===== config.mk =====
export PLATFORM = asap7
export DESIGN_NAME = seq_det_ctrl_flat
export DESIGN_NICKNAME = d
export VERILOG_FILES = /design/src/rtl/seq_det_ctrl_if.sv /design/src/rtl/seq_det_ctrl.sv /design/src/flat_wrapper.sv
export SDC_FILE = /design/constraint.sdc
export NUM_CORES = 1
export LEC_CHECK = 0
export BUFFER_PORTS_ARGS = -buffer_cell BUFx2_ASAP7_75t_R
export CORE_ASPECT_RATIO = 1.1
export CORE_MARGIN = 0.75
export CORE_UTILIZATION = 51
export CORNER = WC
export CTS_CLUSTER_DIAMETER = 25
export DETAILED_ROUTE_END_ITERATION = 8
export GPL_TIMING_DRIVEN = 0
export PLACE_DENSITY = 0.74
export SETUP_SLACK_MARGIN = 50.0
export SLEW_MARGIN = 0
export SYNTH_ARGS = -nofsm -noshare
export SYNTH_HDL_FRONTEND = slang
export SYNTH_SLANG_ARGS = --single-unit

===== constraint.sdc =====
# times in ps, capacitances in fF
create_clock -name clk -period 380 [get_ports clk]
set_clock_uncertainty 15 [all_clocks]
set_input_delay 114 -clock clk [delete_from_list [all_inputs] [get_ports clk]]
set_output_delay 114 -clock clk [all_outputs]
set_load 5 [all_outputs]

===== src/rtl/seq_det_ctrl_if.sv =====
`default_nettype none
// ============================================================================
// Module      : seq_det_ctrl_if
// Description : Word stream handshake for seq_det_ctrl (valid/ready with
//               frame-last qualifier). W must match the controller's W.
// Revision    : 1.0 - initial release
// ============================================================================
interface seq_det_ctrl_if #(
  parameter int W = 8
) ();

  logic         in_valid;
  logic         in_ready;
  logic [W-1:0] in_data;
  logic         in_last;

  // Word source side
  modport master (
    output in_valid,
    output in_data,
    output in_last,
    input  in_ready
  );

  // Controller side
  modport slave (
    input  in_valid,
    input  in_data,
    input  in_last,
    output in_ready
  );

endinterface
`default_nettype wire


===== src/rtl/seq_det_ctrl.sv =====
`default_nettype none
// ============================================================================
// Module      : seq_det_ctrl
// Description : Frame controller for an external serial Moore "1010"
//               detector. Serializes accepted words MSB-first with no gaps
//               inside a frame, clears the detector per frame, counts its
//               pulses (saturating) and flags input underrun.
// Revision    : 1.0 - initial release
// ============================================================================
module seq_det_ctrl #(
  parameter int W     = 8,
  parameter int CNT_W = 8
) (
  input  wire logic        clk,
  input  wire logic        rst,
  seq_det_ctrl_if.slave    s_in,
  output logic             det_rst,
  output logic             det_i,
  input  wire logic        det_y,
  output logic [CNT_W-1:0] match_cnt,
  output logic             frame_done,
  output logic             err,
  output logic             busy
);

  localparam int BCW = (W > 1) ? $clog2(W) : 1;
  localparam logic [BCW-1:0] C_BIT_LAST = BCW'(W - 1);

  typedef enum logic [2:0] {
    IDLE  = 3'd0,
    CLR   = 3'd1,
    SHIFT = 3'd2,
    DRAIN = 3'd3,
    DONE  = 3'd4
  } state_t;

  state_t             state_q, state_d;
  logic [W-1:0]       sreg_q, sreg_d;
  logic               last_q, last_d;
  logic [BCW-1:0]     bitcnt_q, bitcnt_d;
  logic               bit_q, bit_d;
  logic [CNT_W-1:0]   match_cnt_q, match_cnt_d;
  logic               err_q, err_d;
  logic               in_ready_w;

  // State and datapath registers; async reset returns everything to idle
  always_ff @(posedge clk or posedge rst) begin
    if (rst) begin
      state_q     <= IDLE;
      sreg_q      <= '0;
      last_q      <= 1'b0;
      bitcnt_q    <= '0;
      bit_q       <= 1'b0;
      match_cnt_q <= '0;
      err_q       <= 1'b0;
    end else begin
      state_q     <= state_d;
      sreg_q      <= sreg_d;
      last_q      <= last_d;
      bitcnt_q    <= bitcnt_d;
      bit_q       <= bit_d;
      match_cnt_q <= match_cnt_d;
      err_q       <= err_d;
    end
  end

  // Next-state, serializer, match counting and per-state outputs
  always_comb begin
    state_d     = state_q;
    sreg_d      = sreg_q;
    last_d      = last_q;
    bitcnt_d    = bitcnt_q;
    err_d       = err_q;
    match_cnt_d = match_cnt_q;
    bit_d       = 1'b0;
    in_ready_w  = 1'b0;
    det_i       = 1'b0;
    frame_done  = 1'b0;

    // The detector output reflects the bit driven one cycle earlier, so only
    // pulses following a real frame bit are counted.
    if (bit_q && det_y && (match_cnt_q != '1)) begin
      match_cnt_d = match_cnt_q + 1'b1;
    end

    case (state_q)
      IDLE: begin
        in_ready_w = 1'b1;
        if (s_in.in_valid) begin
          sreg_d  = s_in.in_data;
          last_d  = s_in.in_last;
          state_d = CLR;
        end
      end

      CLR: begin
        match_cnt_d = '0;
        err_d       = 1'b0;
        bitcnt_d    = C_BIT_LAST;
        state_d     = SHIFT;
      end

      SHIFT: begin
        det_i    = sreg_q[W-1];
        bit_d    = 1'b1;
        sreg_d   = {sreg_q[W-2:0], 1'b0};
        bitcnt_d = bitcnt_q - 1'b1;
        if (bitcnt_q == '0) begin
          if (last_q) begin
            state_d = DRAIN;
          end else begin
            // Next word may only join the stream on the final bit so the
            // serial output stays gap-free; otherwise the frame is aborted.
            in_ready_w = 1'b1;
            if (s_in.in_valid) begin
              sreg_d   = s_in.in_data;
              last_d   = s_in.in_last;
              bitcnt_d = C_BIT_LAST;
            end else begin
              err_d   = 1'b1;
              state_d = DRAIN;
            end
          end
        end
      end

      DRAIN: begin
        state_d = DONE;
      end

      DONE: begin
        frame_done = 1'b1;
        state_d    = IDLE;
      end

      default: begin
        state_d = IDLE;
      end
    endcase
  end

  assign s_in.in_ready = in_ready_w & ~rst;
  assign det_rst       = rst | (state_q == CLR);
  assign busy          = (state_q != IDLE);
  assign match_cnt     = match_cnt_q;
  assign err           = err_q;

endmodule
`default_nettype wire

===== src/flat_wrapper.sv =====
// flat-port wrapper written by rule: the top's interface ports become plain ports
module seq_det_ctrl_flat 
#(
  parameter int W     = 8,
  parameter int CNT_W = 8
)
  (clk, rst, det_rst, det_i, det_y, match_cnt, frame_done, err, busy, s_in_in_valid, s_in_in_data, s_in_in_last, s_in_in_ready);
  seq_det_ctrl_if #(.W(W)) s_in_i ();
  input  wire logic clk;
  input  wire logic rst;
  output logic det_rst;
  output logic det_i;
  input  wire logic det_y;
  output logic [CNT_W-1:0] match_cnt;
  output logic frame_done;
  output logic err;
  output logic busy;
  input wire logic [$bits(s_in_i.in_valid)-1:0] s_in_in_valid;
  input wire logic [$bits(s_in_i.in_data)-1:0] s_in_in_data;
  input wire logic [$bits(s_in_i.in_last)-1:0] s_in_in_last;
  output wire logic [$bits(s_in_i.in_ready)-1:0] s_in_in_ready;
  assign s_in_i.in_valid = s_in_in_valid;
  assign s_in_i.in_data = s_in_in_data;
  assign s_in_i.in_last = s_in_in_last;
  assign s_in_in_ready = s_in_i.in_ready;
  seq_det_ctrl #(.W(W), .CNT_W(CNT_W)) u_core (.clk(clk), .rst(rst), .s_in(s_in_i), .det_rst(det_rst), .det_i(det_i), .det_y(det_y), .match_cnt(match_cnt), .frame_done(frame_done), .err(err), .busy(busy));
endmodule

==> flow_summary.html, run 1 <==
<table>
<tr><th>Metric</th><th>Value</th></tr>
<tr><th colspan="2">Outcome</th></tr>
<tr><td>Outcome</td><td>finished, violations left</td></tr>
<tr><td>Violated checks</td><td>setup timing</td></tr>
<tr><th colspan="2">Clocking</th></tr>
<tr><td>Hold-fix buffers at CTS</td><td>0</td></tr>
<tr><td>Clock tree from TritonCTS</td><td>built</td></tr>
<tr><td>Clock tree root buffer cell</td><td>BUFx2</td></tr>
<tr><td>H-tree depth reported by CTS</td><td>1</td></tr>
<tr><td>Post-CTS clock slew at the launch and capture registers of the worst setup and hold paths</td><td>71 ps</td></tr>
<tr><td>Total CTS buffers</td><td>3</td></tr>
<tr><td>Insertion delay to the later sink of the worst-skew pair</td><td>76 ps</td></tr>
<tr><td>Maximum clock insertion buffer count</td><td>2</td></tr>
<tr><td>Num Clock Sinks</td><td>25</td></tr>
<tr><th colspan="2">Power and ir drop</th></tr>
<tr><td>Fraction of power consumed by the clock network</td><td>6.9%</td></tr>
<tr><td>Switching Share</td><td>between 30% and 40%</td></tr>
<tr><td>P per Cell Area</td><td>approximately 13000 nW/um^2</td></tr>
<tr><td>Post-layout power</td><td>391 uW</td></tr>
<tr><td>Internal Power</td><td>approximately 240 uW</td></tr>
<tr><td>Relative contribution of combinational cells to total power</td><td>around two thirds</td></tr>
<tr><td>Largest vdd supply drop</td><td>0.00295 V</td></tr>
<tr><td>Leakage power of the design</td><td>between 0.3 and 0.4 uW</td></tr>
<tr><td>Power dissipated by switching net loads</td><td>around 150 uW</td></tr>
<tr><td>Register share of total power</td><td>between 20% and 30%</td></tr>
<tr><th colspan="2">Global route</th></tr>
<tr><td>Total Routing Usage GR</td><td>roughly 9%</td></tr>
<tr><td>M4 usage</td><td>under 10%</td></tr>
<tr><td>First-pass GRT wire length</td><td>727 um</td></tr>
<tr><td>M2 Resource Use GR</td><td>19.9%</td></tr>
<tr><td>M3 routing resource usage after global routing</td><td>a little over 20%</td></tr>
<tr><td>Number of global-route vias before repair</td><td>between 1500 and 2000</td></tr>
<tr><td>Remaining global-route overflow</td><td>0</td></tr>
<tr><td>Routing layer with the top usage in global route</td><td>M3</td></tr>
<tr><td>Pin count of the biggest net entering global routing</td><td>27</td></tr>
<tr><th colspan="2">Layout</th></tr>
<tr><td>Share of post-route cells with drive strength above 1</td><td>about half</td></tr>
<tr><td>Cell area after layout</td><td>31.3 sq um</td></tr>
<tr><td>Area added between synthesis and finish</td><td>52.1%</td></tr>
<tr><td>Nets</td><td>~270</td></tr>
<tr><td>Diodes inserted</td><td>0</td></tr>
<tr><th colspan="2">Setup path</th></tr>
<tr><td>Worst-path maximum fanout</td><td>4</td></tr>
<tr><td>Data required time at the worst endpoint</td><td>251 ps</td></tr>
<tr><td>Crit path largest cell delay</td><td>around 110 ps</td></tr>
<tr><td>Cells along the critical path</td><td>BUFx6f, OR3x1, BUFx6f, NAND2x2, BUFx6f</td></tr>
<tr><td>Kind of cell adding the most delay to the critical path</td><td>flip-flops</td></tr>
<tr><td>Most Frequent Cell on Critical Path</td><td>BUFx6f</td></tr>
<tr><td>Slowest cell on the critical path</td><td>DFFASRHQNx1</td></tr>
<tr><td>Worst setup EP type</td><td>primary output</td></tr>
<tr><td>CP Class</td><td>reg -&gt; out</td></tr>
<tr><td>CP arrival</td><td>approximately 360 ps</td></tr>
<tr><td>Sort of element at the start of the critical path</td><td>flop</td></tr>
<tr><td>Buf+Inv Stages, Crit Path</td><td>3</td></tr>
<tr><th colspan="2">Drt</th></tr>
<tr><td>First-iteration detailed-routing DRC count</td><td>20</td></tr>
<tr><td>Total Routed Length</td><td>around 460 um</td></tr>
<tr><td>Routed len/inst</td><td>1.52 um</td></tr>
<tr><td>Final routed DRC violation total</td><td>0</td></tr>
<tr><td>Detailed-route via count</td><td>1715</td></tr>
<tr><td>Number of search-and-repair iterations in the first detailed-routing pass</td><td>3</td></tr>
<tr><td>Vias per inst</td><td>between 5 and 6</td></tr>
<tr><td>Number of nets with antenna violations after routing</td><td>0</td></tr>
<tr><th colspan="2">Timing</th></tr>
<tr><td>Setup repair after global routing missed its margin</td><td>yes</td></tr>
<tr><td>Setup total negative slack</td><td>-961 ps</td></tr>
<tr><td>Final Hold Violating Endpoints</td><td>0</td></tr>
<tr><td>Measured slew at the worst slew-check pin</td><td>188 ps</td></tr>
<tr><td>Final number of setup-violating endpoints</td><td>24</td></tr>
<tr><td>Slew headroom</td><td>41.3%</td></tr>
<tr><td>Max-slew violation count</td><td>0</td></tr>
<tr><td>Post-layout min period</td><td>a little under 500 ps</td></tr>
<tr><td>Fmax achieved</td><td>between 2000 and 2500 MHz</td></tr>
<tr><td>Post-route clock period utilization</td><td>128%</td></tr>
<tr><td>Worst setup slack after layout</td><td>-107 ps</td></tr>
<tr><th colspan="2">Synthesis</th></tr>
<tr><td>Post-synthesis compound-gate area fraction</td><td>roughly 20%</td></tr>
<tr><td>Number of distinct library cell variants in the gate-level netlist after synthesis</td><td>32</td></tr>
<tr><td>Cells after Synth</td><td>about 150</td></tr>
<tr><td>Share of the yosys chip area belonging to registers</td><td>roughly 46%</td></tr>
<tr><td>Simple-gate share of the synthesized area</td><td>a little under a quarter</td></tr>
<tr><td>Mean post-synth cell area</td><td>between 0.1 and 0.15 sq um</td></tr>
<tr><td>Dominant combinational cell family by area after synthesis</td><td>simple AND/OR/NAND/NOR gates</td></tr>
<tr><td>Count of yosys warnings during synthesis</td><td>1</td></tr>
<tr><td>Post-synth design cell area</td><td>just over 20 sq um</td></tr>
<tr><td>Asr flop ratio synth</td><td>100%</td></tr>
<tr><td>Predominant post-synthesis flop cell</td><td>DFFASRHQNx1</td></tr>
<tr><td>XOR/XNOR share of the synthesized area</td><td>around 1.7%</td></tr>
<tr><td>Flip-flop and latch count after synthesis</td><td>25</td></tr>
<tr><td>Synthesized-area fraction occupied by adder cells</td><td>0%</td></tr>
<tr><th colspan="2">Run</th></tr>
<tr><td># Max-Cap Violations</td><td>0</td></tr>
<tr><th colspan="2">Placement</th></tr>
<tr><td>Placed cell areas</td><td>roughly 25 sq um</td></tr>
<tr><td>Pre-CTS setup slack</td><td>-76.3 ps</td></tr>
<tr><td>Quantity of I/O buffers inserted on ports</td><td>26</td></tr>
<tr><td>HPWL after DPL</td><td>259 um</td></tr>
<tr><td>Routability-driven placement congestion ratio</td><td>approximately 0.5</td></tr>
<tr><th colspan="2">Floorplanning</th></tr>
<tr><td>Placeable core area</td><td>39.2 sq um</td></tr>
<tr><td>Top-level port count</td><td>27</td></tr>
<tr><td>Site row count</td><td>24</td></tr>
<tr><td>Die boundary width</td><td>between 7 and 8 um</td></tr>
<tr><td>Die Span Y</td><td>8.16 um</td></tr>
<tr><td>Area of the die</td><td>61.7 sq um</td></tr>
<tr><td>Initial core utilization</td><td>52.5%</td></tr>
<tr><th colspan="2">Min path</th></tr>
<tr><td>Path type of the worst min-delay path</td><td>in -&gt; reg</td></tr>
</table>
## per-layer routing
layer  share of wire (%)  wire length, um
M2                    38              171
M3                    52              239
M4                   7.5               34
M5                   2.2               10
M6                     0                0
M7                     0                0
## worst min-delay path, stage by stage
cell	delay, ps
BUFx2	25
NAND2x2	14
AOI22x1	14
## power groups by stage
stage          logic (uW)  registers, uW  clock network, uW
2_1_floorplan         141            102                  0
3_3_place_gp          160            104                  0
3_5_place_dp          162            105                  0
4_1_cts               235           98.6               27.3
5_1_grt               276            100               29.2
6_report              265           99.1               27.1
## what timing repair did
item	4_1_cts	5_1_grt
setup buffers	41	12
resized for setup	53	19
setup endpoints to repair	34	37
pin swaps	15	10
## stage by stage
step | hold WS (ps) | std cells | util (%)
after floorplan | 64.7 | 169 | -
after global placement | 67.1 | 243 | 64.3
after detailed placement | 68.3 | 243 | 64.3
after CTS | 39.3 | 288 | 76.5
after global routing | 35.8 | 300 | 79.9
final | 40.1 | 300 | 79.9
## synthesized netlist by cell type, types with 2 or more instances
| library cell | instances | area (sq um) |
|---|---|---|
| OR3x1 | 3 | 0.262 |
| NAND2x1 | 14 | 1.22 |
| AOI21x1 | 2 | 0.233 |
| XNOR2x1 | 2 | 0.350 |
| AND4x1 | 2 | 0.204 |
| OA21x2 | 14 | 1.43 |
| INVx1 | 24 | 1.05 |
| BUFx5 | 2 | 0.233 |
| DFFASRHQNx1 | 25 | 9.48 |
| AND2x2 | 4 | 0.350 |
| AO21x1 | 8 | 0.700 |
| NOR3x1 | 2 | 0.321 |
| NOR2x2 | 2 | 0.292 |
| BUFx2 | 4 | 0.292 |
| AOI22x1 | 8 | 1.17 |
| AND3x1 | 13 | 1.14 |
## placed cells by master, fill, tap and decap left out, drive strengths merged, types with 3 or more instances in the layout
| cell | instances |
|---|---|
| AOI22 | 8 |
| AND2 | 5 |
| BUF | 90 |
| NOR2 | 3 |
| DFFASRHQN | 25 |
| AND3 | 13 |
| INV | 25 |
| AO21 | 8 |
| OA21 | 14 |
| TIEHI | 25 |
| OR3 | 4 |
| NAND2 | 15 |
## area by class of cell
class / count / area (sq um)
Buffer: 8 / 1.04
Clock buffer: 3 / 0.219
Clock inverter: 1 / 0.0875
Fill cell: 171 / 7.89
Inverter: 24 / 1.15
Multi-Input combinational cell: 87 / 9.67
Sequential cell: 25 / 9.48
Tap cell: 48 / 1.40
Tie cell: 25 / 1.09
Timing Repair Buffer: 79 / 7.17
## worst paths after layout
check,cells after the start,slack (ps),start,to
max,5,-107,u_core.state_q[0]$_DFFE_PP0P_,det_rst
min,3,40,s_in_in_data[4],u_core.sreg_q[4]$_DFFE_PP0P_
max reg2reg,8,-56,u_core.state_q[1]$_DFFE_PP0P_,u_core.sreg_q[2]$_DFFE_PP0P_
min reg2reg,1,66,u_core.sreg_q[5]$_DFFE_PP0P_,u_core.sreg_q[5]$_DFFE_PP0P_
max in group asynchronous,2,239,rst,u_core.state_q[0]$_DFFE_PP0P_
min in group asynchronous,2,60,rst,u_core.last_q$_DFFE_PP0P_
## logic make-up (layout without fill, tap and decap cells)
kind of cell / count (synthesis) / count (layout)
AOI/OAI and AO/OA: 36 / 36
and+or+nand+nor: 49 / 49
buffers and inverters: 32 / 115
DFF: 25 / 25
other: 1 / 25
xor gates and xnor gates: 2 / 2
## flip-flops by register name, summed over array words and instances, names as in the netlist
register and flops:
u_core.match_cnt 8, u_core.last_q 1, u_core.bit_q 1, u_core.sreg_q 8
u_core.state_q 3, u_core.err 1, u_core.bitcnt_q 3
Note: power is estimated with default switching activity, not from simulation.
==> run 2: changes to the inputs <==
CTS_BUF_LIST = BUFx16f_ASAP7_75t_R   (was unset)
==> run 2 against run 1 <==
The run still ends with setup timing unresolved. Cell count unchanged. Worst hold slack better by 28 ps. Largest cell class unchanged. First-iteration DRC count up 130%.
==> flow_summary.html, run 2 (synthesis gave the netlist of run 1 again) <==
<table>
<tr><th>Metric</th><th>Value</th></tr>
<tr><th colspan="2">Floorplanning</th></tr>
<tr><td>Placeable core area</td><td>39.2 sq um</td></tr>
<tr><td>Top-level port count</td><td>27</td></tr>
<tr><td>Area of the die</td><td>~62 sq um</td></tr>
<tr><td>Die boundary width</td><td>between 7 and 8 um</td></tr>
<tr><td>Initial core utilization</td><td>a little over half</td></tr>
<tr><td>Site row count</td><td>24</td></tr>
<tr><td>Die Span Y</td><td>between 8 and 9 um</td></tr>
<tr><th colspan="2">Layout</th></tr>
<tr><td>Area added between synthesis and finish</td><td>60.2%</td></tr>
<tr><td>Nets</td><td>between 200 and 300</td></tr>
<tr><td>Commonest cells after routing, fill and taps aside</td><td>BUFx2, DFFASRHQNx1, TIEHIx1, BUFx6f, BUFx3</td></tr>
<tr><td>Final cell utilization of the core</td><td>a little over four fifths</td></tr>
<tr><td>Share of post-route cells with drive strength above 1</td><td>between 50 and 60%</td></tr>
<tr><td>Most frequent standard cell in the layout excluding fill and tap cells</td><td>BUFx2</td></tr>
<tr><td>Area of combinational cells with multiple inputs</td><td>roughly 10 sq um</td></tr>
<tr><td>Diodes inserted</td><td>0</td></tr>
<tr><td>Area taken by flip-flops and latches</td><td>approximately 9.5 sq um</td></tr>
<tr><td>Fill cell count</td><td>roughly 160</td></tr>
<tr><th colspan="2">Drt</th></tr>
<tr><td>Number of nets with antenna violations after routing</td><td>0</td></tr>
<tr><td>Final routed DRC violation total</td><td>0</td></tr>
<tr><td>Total Routed Length</td><td>roughly 500 um</td></tr>
<tr><td>Routed len/inst</td><td>approximately 1.7 um</td></tr>
<tr><td>Number of search-and-repair iterations in the first detailed-routing pass</td><td>2</td></tr>
<tr><td>First-iteration detailed-routing DRC count</td><td>46</td></tr>
<tr><td>Vias per inst</td><td>6.00</td></tr>
<tr><td>Detailed-route via count</td><td>~1800</td></tr>
<tr><th colspan="2">Setup path</th></tr>
<tr><td>Crit Reg-Reg Endpoint</td><td>u_core.sreg_q[3]$_DFFE_PP0P_</td></tr>
<tr><td>Crit path largest cell delay</td><td>between 90 and 100 ps</td></tr>
<tr><td>Kind of cell adding the most delay to the critical path</td><td>buffers and inverters</td></tr>
<tr><td>Data required time at the worst endpoint</td><td>between 200 and 300 ps</td></tr>
<tr><td>Number of cells on the worst reg-to-reg path</td><td>6</td></tr>
<tr><td>CP Class</td><td>reg -&gt; out</td></tr>
<tr><td>Worst-path maximum fanout</td><td>4</td></tr>
<tr><td>CP arrival</td><td>between 300 and 400 ps</td></tr>
<tr><td>Beginning of the worst register-to-register path</td><td>u_core.bitcnt_q[1]$_DFFE_PP0P_</td></tr>
<tr><td>Sort of element at the start of the critical path</td><td>flop</td></tr>
<tr><td>Cells along the critical path</td><td>BUFx6f, OR3x1, BUFx6f, NAND2x2, BUFx6f</td></tr>
<tr><td>Reg-to-reg setup timing slack</td><td>-27 ps</td></tr>
<tr><td>Most Frequent Cell on Critical Path</td><td>BUFx6f</td></tr>
<tr><td>Slowest cell on the critical path</td><td>DFFASRHQNx1</td></tr>
<tr><td>Buf+Inv Stages, Crit Path</td><td>3</td></tr>
<tr><td>Worst setup EP type</td><td>primary output</td></tr>
<tr><th colspan="2">Clocking</th></tr>
<tr><td>Num Clock Sinks</td><td>25</td></tr>
<tr><td>Insertion delay to the later sink of the worst-skew pair</td><td>53 ps</td></tr>
<tr><td>Post-CTS clock slew at the launch and capture registers of the worst setup and hold paths</td><td>around 19 ps</td></tr>
<tr><td>Clock tree root buffer cell</td><td>BUFx16f</td></tr>
<tr><td>H-tree depth reported by CTS</td><td>1</td></tr>
<tr><td>Total CTS buffers</td><td>3</td></tr>
<tr><td>Clock tree from TritonCTS</td><td>built</td></tr>
<tr><td>Maximum clock insertion buffer count</td><td>2</td></tr>
<tr><th colspan="2">Run</th></tr>
<tr><td># Max-Cap Violations</td><td>0</td></tr>
<tr><th colspan="2">Min path</th></tr>
<tr><td>Endpoint of the worst hold-timing path</td><td>u_core.sreg_q[5]$_DFFE_PP0P_</td></tr>
<tr><td>Hold Crit Depth</td><td>1</td></tr>
<tr><td>Hold_sp</td><td>u_core.sreg_q[5]$_DFFE_PP0P_</td></tr>
<tr><td>Path type of the worst min-delay path</td><td>reg -&gt; reg</td></tr>
<tr><th colspan="2">Outcome</th></tr>
<tr><td>Outcome</td><td>finished, violations left</td></tr>
<tr><td>Violated checks</td><td>setup timing</td></tr>
<tr><th colspan="2">Timing</th></tr>
<tr><td>Setup repair after global routing missed its margin</td><td>yes</td></tr>
<tr><td>Post-layout min period</td><td>446 ps</td></tr>
<tr><td>Measured slew at the worst slew-check pin</td><td>185 ps</td></tr>
<tr><td>Fmax achieved</td><td>2240 MHz</td></tr>
<tr><td>Final Hold Violating Endpoints</td><td>0</td></tr>
<tr><td>Slew headroom</td><td>42.2%</td></tr>
<tr><td>Post-route clock period utilization</td><td>117%</td></tr>
<tr><td>Final number of setup-violating endpoints</td><td>17</td></tr>
<tr><td>Worst setup slack after layout</td><td>-66.2 ps</td></tr>
<tr><td>Max-slew violation count</td><td>0</td></tr>
<tr><th colspan="2">Power and ir drop</th></tr>
<tr><td>Largest vdd supply drop</td><td>between 0.003 and 0.004 V</td></tr>
<tr><td>Leakage power of the design</td><td>about 0.43 uW</td></tr>
<tr><td>P per Cell Area</td><td>13300 nW/um^2</td></tr>
<tr><td>Post-layout power</td><td>roughly 440 uW</td></tr>
<tr><th colspan="2">Global route</th></tr>
<tr><td>Total Routing Usage GR</td><td>under 10%</td></tr>
<tr><td>First-pass GRT wire length</td><td>a little under 800 um</td></tr>
<tr><td>Number of global-route vias before repair</td><td>~1700</td></tr>
<tr><td>Pin count of the biggest net entering global routing</td><td>27</td></tr>
<tr><td>Remaining global-route overflow</td><td>0</td></tr>
<tr><th colspan="2">Placement</th></tr>
<tr><td>Pre-CTS setup slack</td><td>-76.3 ps</td></tr>
<tr><td>Quantity of I/O buffers inserted on ports</td><td>26</td></tr>
<tr><td>Routability-driven placement congestion ratio</td><td>approximately 0.5</td></tr>
<tr><td>HPWL after DPL</td><td>about 260 um</td></tr>
</table>
## run 2: power by group
group	switching [uW]	internal [uW]
combinational	122	151
sequential	15.4	83.9
clock	23.1	43.9
total	161	279
## run 2: area by class of cell
type                    instances  share of cell area (%)
inverters                      24                    3.71
flip-flops and latches         25                    28.7
clock inverters                 1                   0.265
multi-input cells              87                    30.2
well taps                      48                    4.24
repair buffers                 79                    23.3
tie cells                      25                    3.32
clock buffers                   3                    2.92
plain buffers                   8                    3.27
## run 2: worst max path at each step
stage | cells after the start | to | slack, ps | start
2_1_floorplan | 4 | u_core.match_cnt[7]$_DFFE_PP0P_ | -24 | u_core.match_cnt[0]$_DFFE_PP0P_
3_3_place_gp | 5 | det_rst | -75 | u_core.state_q[1]$_DFFE_PP0P_
3_5_place_dp | 5 | det_rst | -76 | u_core.state_q[1]$_DFFE_PP0P_
4_1_cts | 5 | det_rst | -61 | u_core.state_q[0]$_DFFE_PP0P_
5_1_grt | 5 | det_rst | -71 | u_core.state_q[1]$_DFFE_PP0P_
6_report | 5 | det_rst | -66 | u_core.state_q[0]$_DFFE_PP0P_
## run 2: routing by layer
layer	vias up	wire length, um	track usage [%]
M2	985	169	20.0
M4	18	42	2.56
M5	0	15	2.93
M7	-	0	0
M1	670	-	-
M3	128	276	22.1
M6	0	0	0
## run 2: what timing repair did
action                                  4_1_cts  5_1_grt
resized for setup                            70       22
hold buffers                                  0        0
endpoints found under the setup margin       34       37
setup buffers                                42       10
pin swaps                                    20       17
gates cloned                                  0        1
## run 2: metrics by stage
stage               area [sq um]  TNS (ps)  hold WS [ps]  cells
finish                      33.0      -414          68.2    300
floorplan                   21.9      -105          64.7    169
global placement            25.2      -449          67.1    243
CTS                         31.3      -347          68.1    289
global route                33.0      -579          72.0    300
detailed placement          25.2      -500          68.3    243
==> run 3: changes to the inputs <==
--- a/config.mk
+++ b/config.mk
@@ -6,8 +6,9 @@
 export NUM_CORES = 1
 export LEC_CHECK = 0
+export ABC_AREA = 1
 export BUFFER_PORTS_ARGS = -buffer_cell BUFx2_ASAP7_75t_R
 export CORE_ASPECT_RATIO = 1.1
 export CORE_MARGIN = 0.75
-export CORE_UTILIZATION = 51
+export CORE_UTILIZATION = 52
 export CORNER = WC
 export CTS_BUF_LIST = BUFx16f_ASAP7_75t_R
@@ -15,5 +16,5 @@
 export DETAILED_ROUTE_END_ITERATION = 8
 export GPL_TIMING_DRIVEN = 0
-export PLACE_DENSITY = 0.74
+export PLACE_DENSITY = 0.75
 export SETUP_SLACK_MARGIN = 50.0
 export SLEW_MARGIN = 0
--- a/constraint.sdc
+++ b/constraint.sdc
@@ -4,3 +4,3 @@
 set_input_delay 114 -clock clk [delete_from_list [all_inputs] [get_ports clk]]
 set_output_delay 114 -clock clk [all_outputs]
-set_load 5 [all_outputs]
+set_load 2 [all_outputs]
==> run 3 against run 2 <==
The run still ends with setup timing unresolved. Clock-buffer cell count unchanged. Worst hold slack improved by 5.7 ps. First-iteration DRC count is 17% higher. Clock power down 3%. Largest power group unchanged. Combinational power is 4% higher.
==> flow_summary.html, run 3 <==
<table>
<tr><th>Metric</th><th>Value</th></tr>
<tr><th colspan="2">Outcome</th></tr>
<tr><td>Outcome</td><td>finished, violations left</td></tr>
<tr><td>Violated checks</td><td>setup timing</td></tr>
<tr><th colspan="2">Timing</th></tr>
<tr><td>Post-route clock period utilization</td><td>124%</td></tr>
<tr><td>Measured slew at the worst slew-check pin</td><td>~190 ps</td></tr>
<tr><td>Worst setup slack after layout</td><td>-92.8 ps</td></tr>
<tr><td>Final Hold Violating Endpoints</td><td>0</td></tr>
<tr><td>Fmax achieved</td><td>between 2000 and 2500 MHz</td></tr>
<tr><td>Max-slew violation count</td><td>0</td></tr>
<tr><td>Final number of setup-violating endpoints</td><td>18</td></tr>
<tr><td>Setup repair after global routing missed its margin</td><td>yes</td></tr>
<tr><td>Slew headroom</td><td>between 40% and 50%</td></tr>
<tr><td>Post-layout min period</td><td>473 ps</td></tr>
<tr><th colspan="2">Clocking</th></tr>
<tr><td>Post-CTS clock slew at the launch and capture registers of the worst setup and hold paths</td><td>around 16 ps</td></tr>
<tr><td>H-tree depth reported by CTS</td><td>1</td></tr>
<tr><td>Clock tree from TritonCTS</td><td>built</td></tr>
<tr><td>Insertion delay to the later sink of the worst-skew pair</td><td>between 50 and 60 ps</td></tr>
<tr><td>Hold-fix buffers at CTS</td><td>0</td></tr>
<tr><td>Maximum clock insertion buffer count</td><td>2</td></tr>
<tr><td>Total CTS buffers</td><td>3</td></tr>
<tr><td>Clock tree root buffer cell</td><td>BUFx16f</td></tr>
<tr><td>Num Clock Sinks</td><td>25</td></tr>
<tr><th colspan="2">Drt</th></tr>
<tr><td>First-iteration detailed-routing DRC count</td><td>between 50 and 60</td></tr>
<tr><td>Wire length the detailed router placed on M2</td><td>about 170 um</td></tr>
<tr><td>Number of search-and-repair iterations in the first detailed-routing pass</td><td>2</td></tr>
<tr><td>M4 routed wirelength</td><td>between 30 and 40 um</td></tr>
<tr><td>Total length of routed M3 wires</td><td>291 um</td></tr>
<tr><td>Detailed-route via count</td><td>1843</td></tr>
<tr><td>Final routed DRC violation total</td><td>0</td></tr>
<tr><td>Routed len/inst</td><td>approximately 1.6 um</td></tr>
<tr><td>Vias per inst</td><td>5.69</td></tr>
<tr><td>Total Routed Length</td><td>508 um</td></tr>
<tr><td>Number of nets with antenna violations after routing</td><td>0</td></tr>
<tr><th colspan="2">Setup path</th></tr>
<tr><td>CP arrival</td><td>~340 ps</td></tr>
<tr><td>Reg-to-reg setup timing slack</td><td>-23 ps</td></tr>
<tr><td>Crit Reg-Reg Endpoint</td><td>u_core.sreg_q[7]$_DFFE_PP0P_</td></tr>
<tr><td>CP Class</td><td>reg -&gt; out</td></tr>
<tr><td>Sort of element at the start of the critical path</td><td>flop</td></tr>
<tr><td>Beginning of the worst register-to-register path</td><td>u_core.state_q[2]$_DFFE_PP0P_</td></tr>
<tr><td>Number of cells on the worst reg-to-reg path</td><td>9</td></tr>
<tr><td>Data required time at the worst endpoint</td><td>251 ps</td></tr>
<tr><td>Worst setup EP type</td><td>primary output</td></tr>
<tr><td>Worst-path maximum fanout</td><td>4</td></tr>
<tr><th colspan="2">Power and ir drop</th></tr>
<tr><td>Largest vdd supply drop</td><td>approximately 0.0039 V</td></tr>
<tr><td>Relative contribution of combinational cells to total power</td><td>63.2%</td></tr>
<tr><td>Switching Share</td><td>40.9%</td></tr>
<tr><td>Fraction of power consumed by the clock network</td><td>around 14%</td></tr>
<tr><td>Register share of total power</td><td>roughly 22%</td></tr>
<tr><td>Leakage power of the design</td><td>roughly 0.43 uW</td></tr>
<tr><td>Internal Power</td><td>about 270 uW</td></tr>
<tr><td>Power dissipated by switching net loads</td><td>around 190 uW</td></tr>
<tr><td>P per Cell Area</td><td>about 13000 nW/um^2</td></tr>
<tr><th colspan="2">Floorplanning</th></tr>
<tr><td>Placeable core area</td><td>43.0 sq um</td></tr>
<tr><td>Die Span Y</td><td>~8.5 um</td></tr>
<tr><td>Die boundary width</td><td>between 7 and 8 um</td></tr>
<tr><td>Top-level port count</td><td>27</td></tr>
<tr><td>Initial core utilization</td><td>between 50% and 60%</td></tr>
<tr><td>Site row count</td><td>25</td></tr>
<tr><td>Area of the die</td><td>67.6 sq um</td></tr>
<tr><th colspan="2">Min path</th></tr>
<tr><td>Path type of the worst min-delay path</td><td>in -&gt; reg</td></tr>
<tr><td>Hold Crit Depth</td><td>3</td></tr>
<tr><td>Hold_sp</td><td>s_in_in_last</td></tr>
<tr><td>Endpoint of the worst hold-timing path</td><td>u_core.last_q$_DFFE_PP0P_</td></tr>
<tr><th colspan="2">Layout</th></tr>
<tr><td>Share of post-route cells with drive strength above 1</td><td>a little over two fifths</td></tr>
<tr><td>Area of combinational cells with multiple inputs</td><td>12.3 sq um</td></tr>
<tr><td>Diodes inserted</td><td>0</td></tr>
<tr><td>Area taken by flip-flops and latches</td><td>9.48 sq um</td></tr>
<tr><td>Post-layout instance count excluding filler cells</td><td>about 320</td></tr>
<tr><td>Area added between synthesis and finish</td><td>48.4%</td></tr>
<tr><td>Commonest cells after routing, fill and taps aside</td><td>BUFx2, OAI21x1, DFFASRHQNx1, TIEHIx1, INVx1</td></tr>
<tr><td>Nets</td><td>approximately 290</td></tr>
<tr><td>Fill cell count</td><td>168</td></tr>
<tr><td>Final cell utilization of the core</td><td>between 80% and 90%</td></tr>
<tr><td>Most frequent standard cell in the layout excluding fill and tap cells</td><td>BUFx2</td></tr>
<tr><th colspan="2">Synthesis</th></tr>
<tr><td>Fraction of post-synthesis cell area in the top cell type by area</td><td>40.4%</td></tr>
<tr><td>Number of distinct library cell variants in the gate-level netlist after synthesis</td><td>26</td></tr>
<tr><td>Flip-flop and latch count after synthesis</td><td>25</td></tr>
<tr><td>Cells after Synth</td><td>168</td></tr>
<tr><td>Biggest area consumer among synthesized cells</td><td>DFFASRHQNx1</td></tr>
<tr><td>Post-synth design cell area</td><td>roughly 23 sq um</td></tr>
<tr><td>Count of yosys warnings during synthesis</td><td>1</td></tr>
<tr><td>Commonest cells in the netlist</td><td>OAI21x1, INVx1, DFFASRHQNx1</td></tr>
<tr><td>Asr flop ratio synth</td><td>100%</td></tr>
<tr><td>Most common cell in the netlist</td><td>OAI21x1</td></tr>
<tr><td>Share of the yosys chip area belonging to registers</td><td>40.4%</td></tr>
<tr><td>Predominant post-synthesis flop cell</td><td>DFFASRHQNx1</td></tr>
<tr><td>Mean post-synth cell area</td><td>0.140 sq um</td></tr>
<tr><td>Top cells by area in the synthesized netlist</td><td>DFFASRHQNx1, OAI21x1, AOI21x1</td></tr>
<tr><th colspan="2">Placement</th></tr>
<tr><td>Number of placed instances with taps included</td><td>~270</td></tr>
<tr><td>Routability-driven placement congestion ratio</td><td>roughly 0.49</td></tr>
<tr><td>Quantity of I/O buffers inserted on ports</td><td>26</td></tr>
<tr><td>Pre-CTS setup slack</td><td>-83.7 ps</td></tr>
<tr><td>HPWL after DPL</td><td>~300 um</td></tr>
<tr><th colspan="2">Global route</th></tr>
<tr><td>First-pass GRT wire length</td><td>roughly 810 um</td></tr>
<tr><td>Routing layer with the top usage in global route</td><td>M3</td></tr>
<tr><td>Number of global-route vias before repair</td><td>1841</td></tr>
<tr><td>M3 routing resource usage after global routing</td><td>~22%</td></tr>
<tr><td>Pin count of the biggest net entering global routing</td><td>28</td></tr>
<tr><td>M2 Resource Use GR</td><td>between 10% and 20%</td></tr>
<tr><td>Total Routing Usage GR</td><td>between 9 and 10%</td></tr>
<tr><td>M4 usage</td><td>2.12%</td></tr>
<tr><td>Remaining global-route overflow</td><td>0</td></tr>
<tr><th colspan="2">Run</th></tr>
<tr><td># Max-Cap Violations</td><td>0</td></tr>
</table>
[run 3: worst max-delay path: stages, from the launching register on]
cell	delay, ps
DFFASRHQNx1	109
INVx2	22
OR3x1	46
BUFx3	32
OAI21x1	12
AND3x2	44
BUFx6f	27
[run 3: worst max-delay path by stage]
stage,startpoint,endpoint
floorplan,u_core.state_q[1]$_DFFE_PP0P_,s_in_in_ready
global placement,rst,s_in_in_ready
detailed placement,rst,s_in_in_ready
CTS,u_core.state_q[1]$_DFFE_PP0P_,s_in_in_ready
global route,u_core.state_q[1]$_DFFE_PP0P_,s_in_in_ready
finish,u_core.state_q[1]$_DFFE_PP0P_,s_in_in_ready
[run 3: layer usage]
metal / vias to the layer above / part of all wire, %
M7: - / 0
M6: 0 / 0
M3: 86 / 57
M4: 18 / 7.1
M2: 1021 / 33
M5: 0 / 2.2
M1: 718 / -
[run 3: cells by family after synthesis]
kind of cell | count (synthesis) | synth area share, %
AOI/OAI and AO/OA | 50 | 24.9
xor gates and xnor gates | 3 | 2.05
buffers and inverters | 37 | 9.19
DFF | 25 | 40.4
other | 1 | 0.186
and+or+nand+nor | 52 | 23.3
[run 3: cell type report]
type,count,share of cell area [%]
tie,25,3.14
inverter,33,5.02
clock buffer,3,2.76
clock inverter,1,0.126
timing repair buffer,78,20.2
sequential,25,27.2
multi-input combinational,105,35.3
buffer,4,2.09
tap,50,4.18
[run 3: power by group through the flow]
stage	clock network (uW)	registers, uW	logic (uW)
2_1_floorplan	0	106	164
3_3_place_gp	0	107	185
3_5_place_dp	0	108	189
4_1_cts	65.8	100	248
5_1_grt	67.5	102	298
6_report	65.3	101	286
[run 3: what timing repair did]
item | 4_1_cts | 5_1_grt
endpoints found under the setup margin | 36 | 35
cloned | 1 | 0
setup buffers | 39 | 12
gates resized for setup | 37 | 21
pin swaps | 14 | 8
[run 3: per-stage QoR]
step	setup TNS [ps]	area (sq um)	hold WS [ps]	total power (uW)
detailed placement	-334	28.2	73.2	297
floorplan	-71.8	24.8	66.7	269
global placement	-268	28.2	70.6	292
finish	-650	34.8	73.9	452
CTS	-346	33.3	74.2	413
global route	-750	34.8	75.9	468
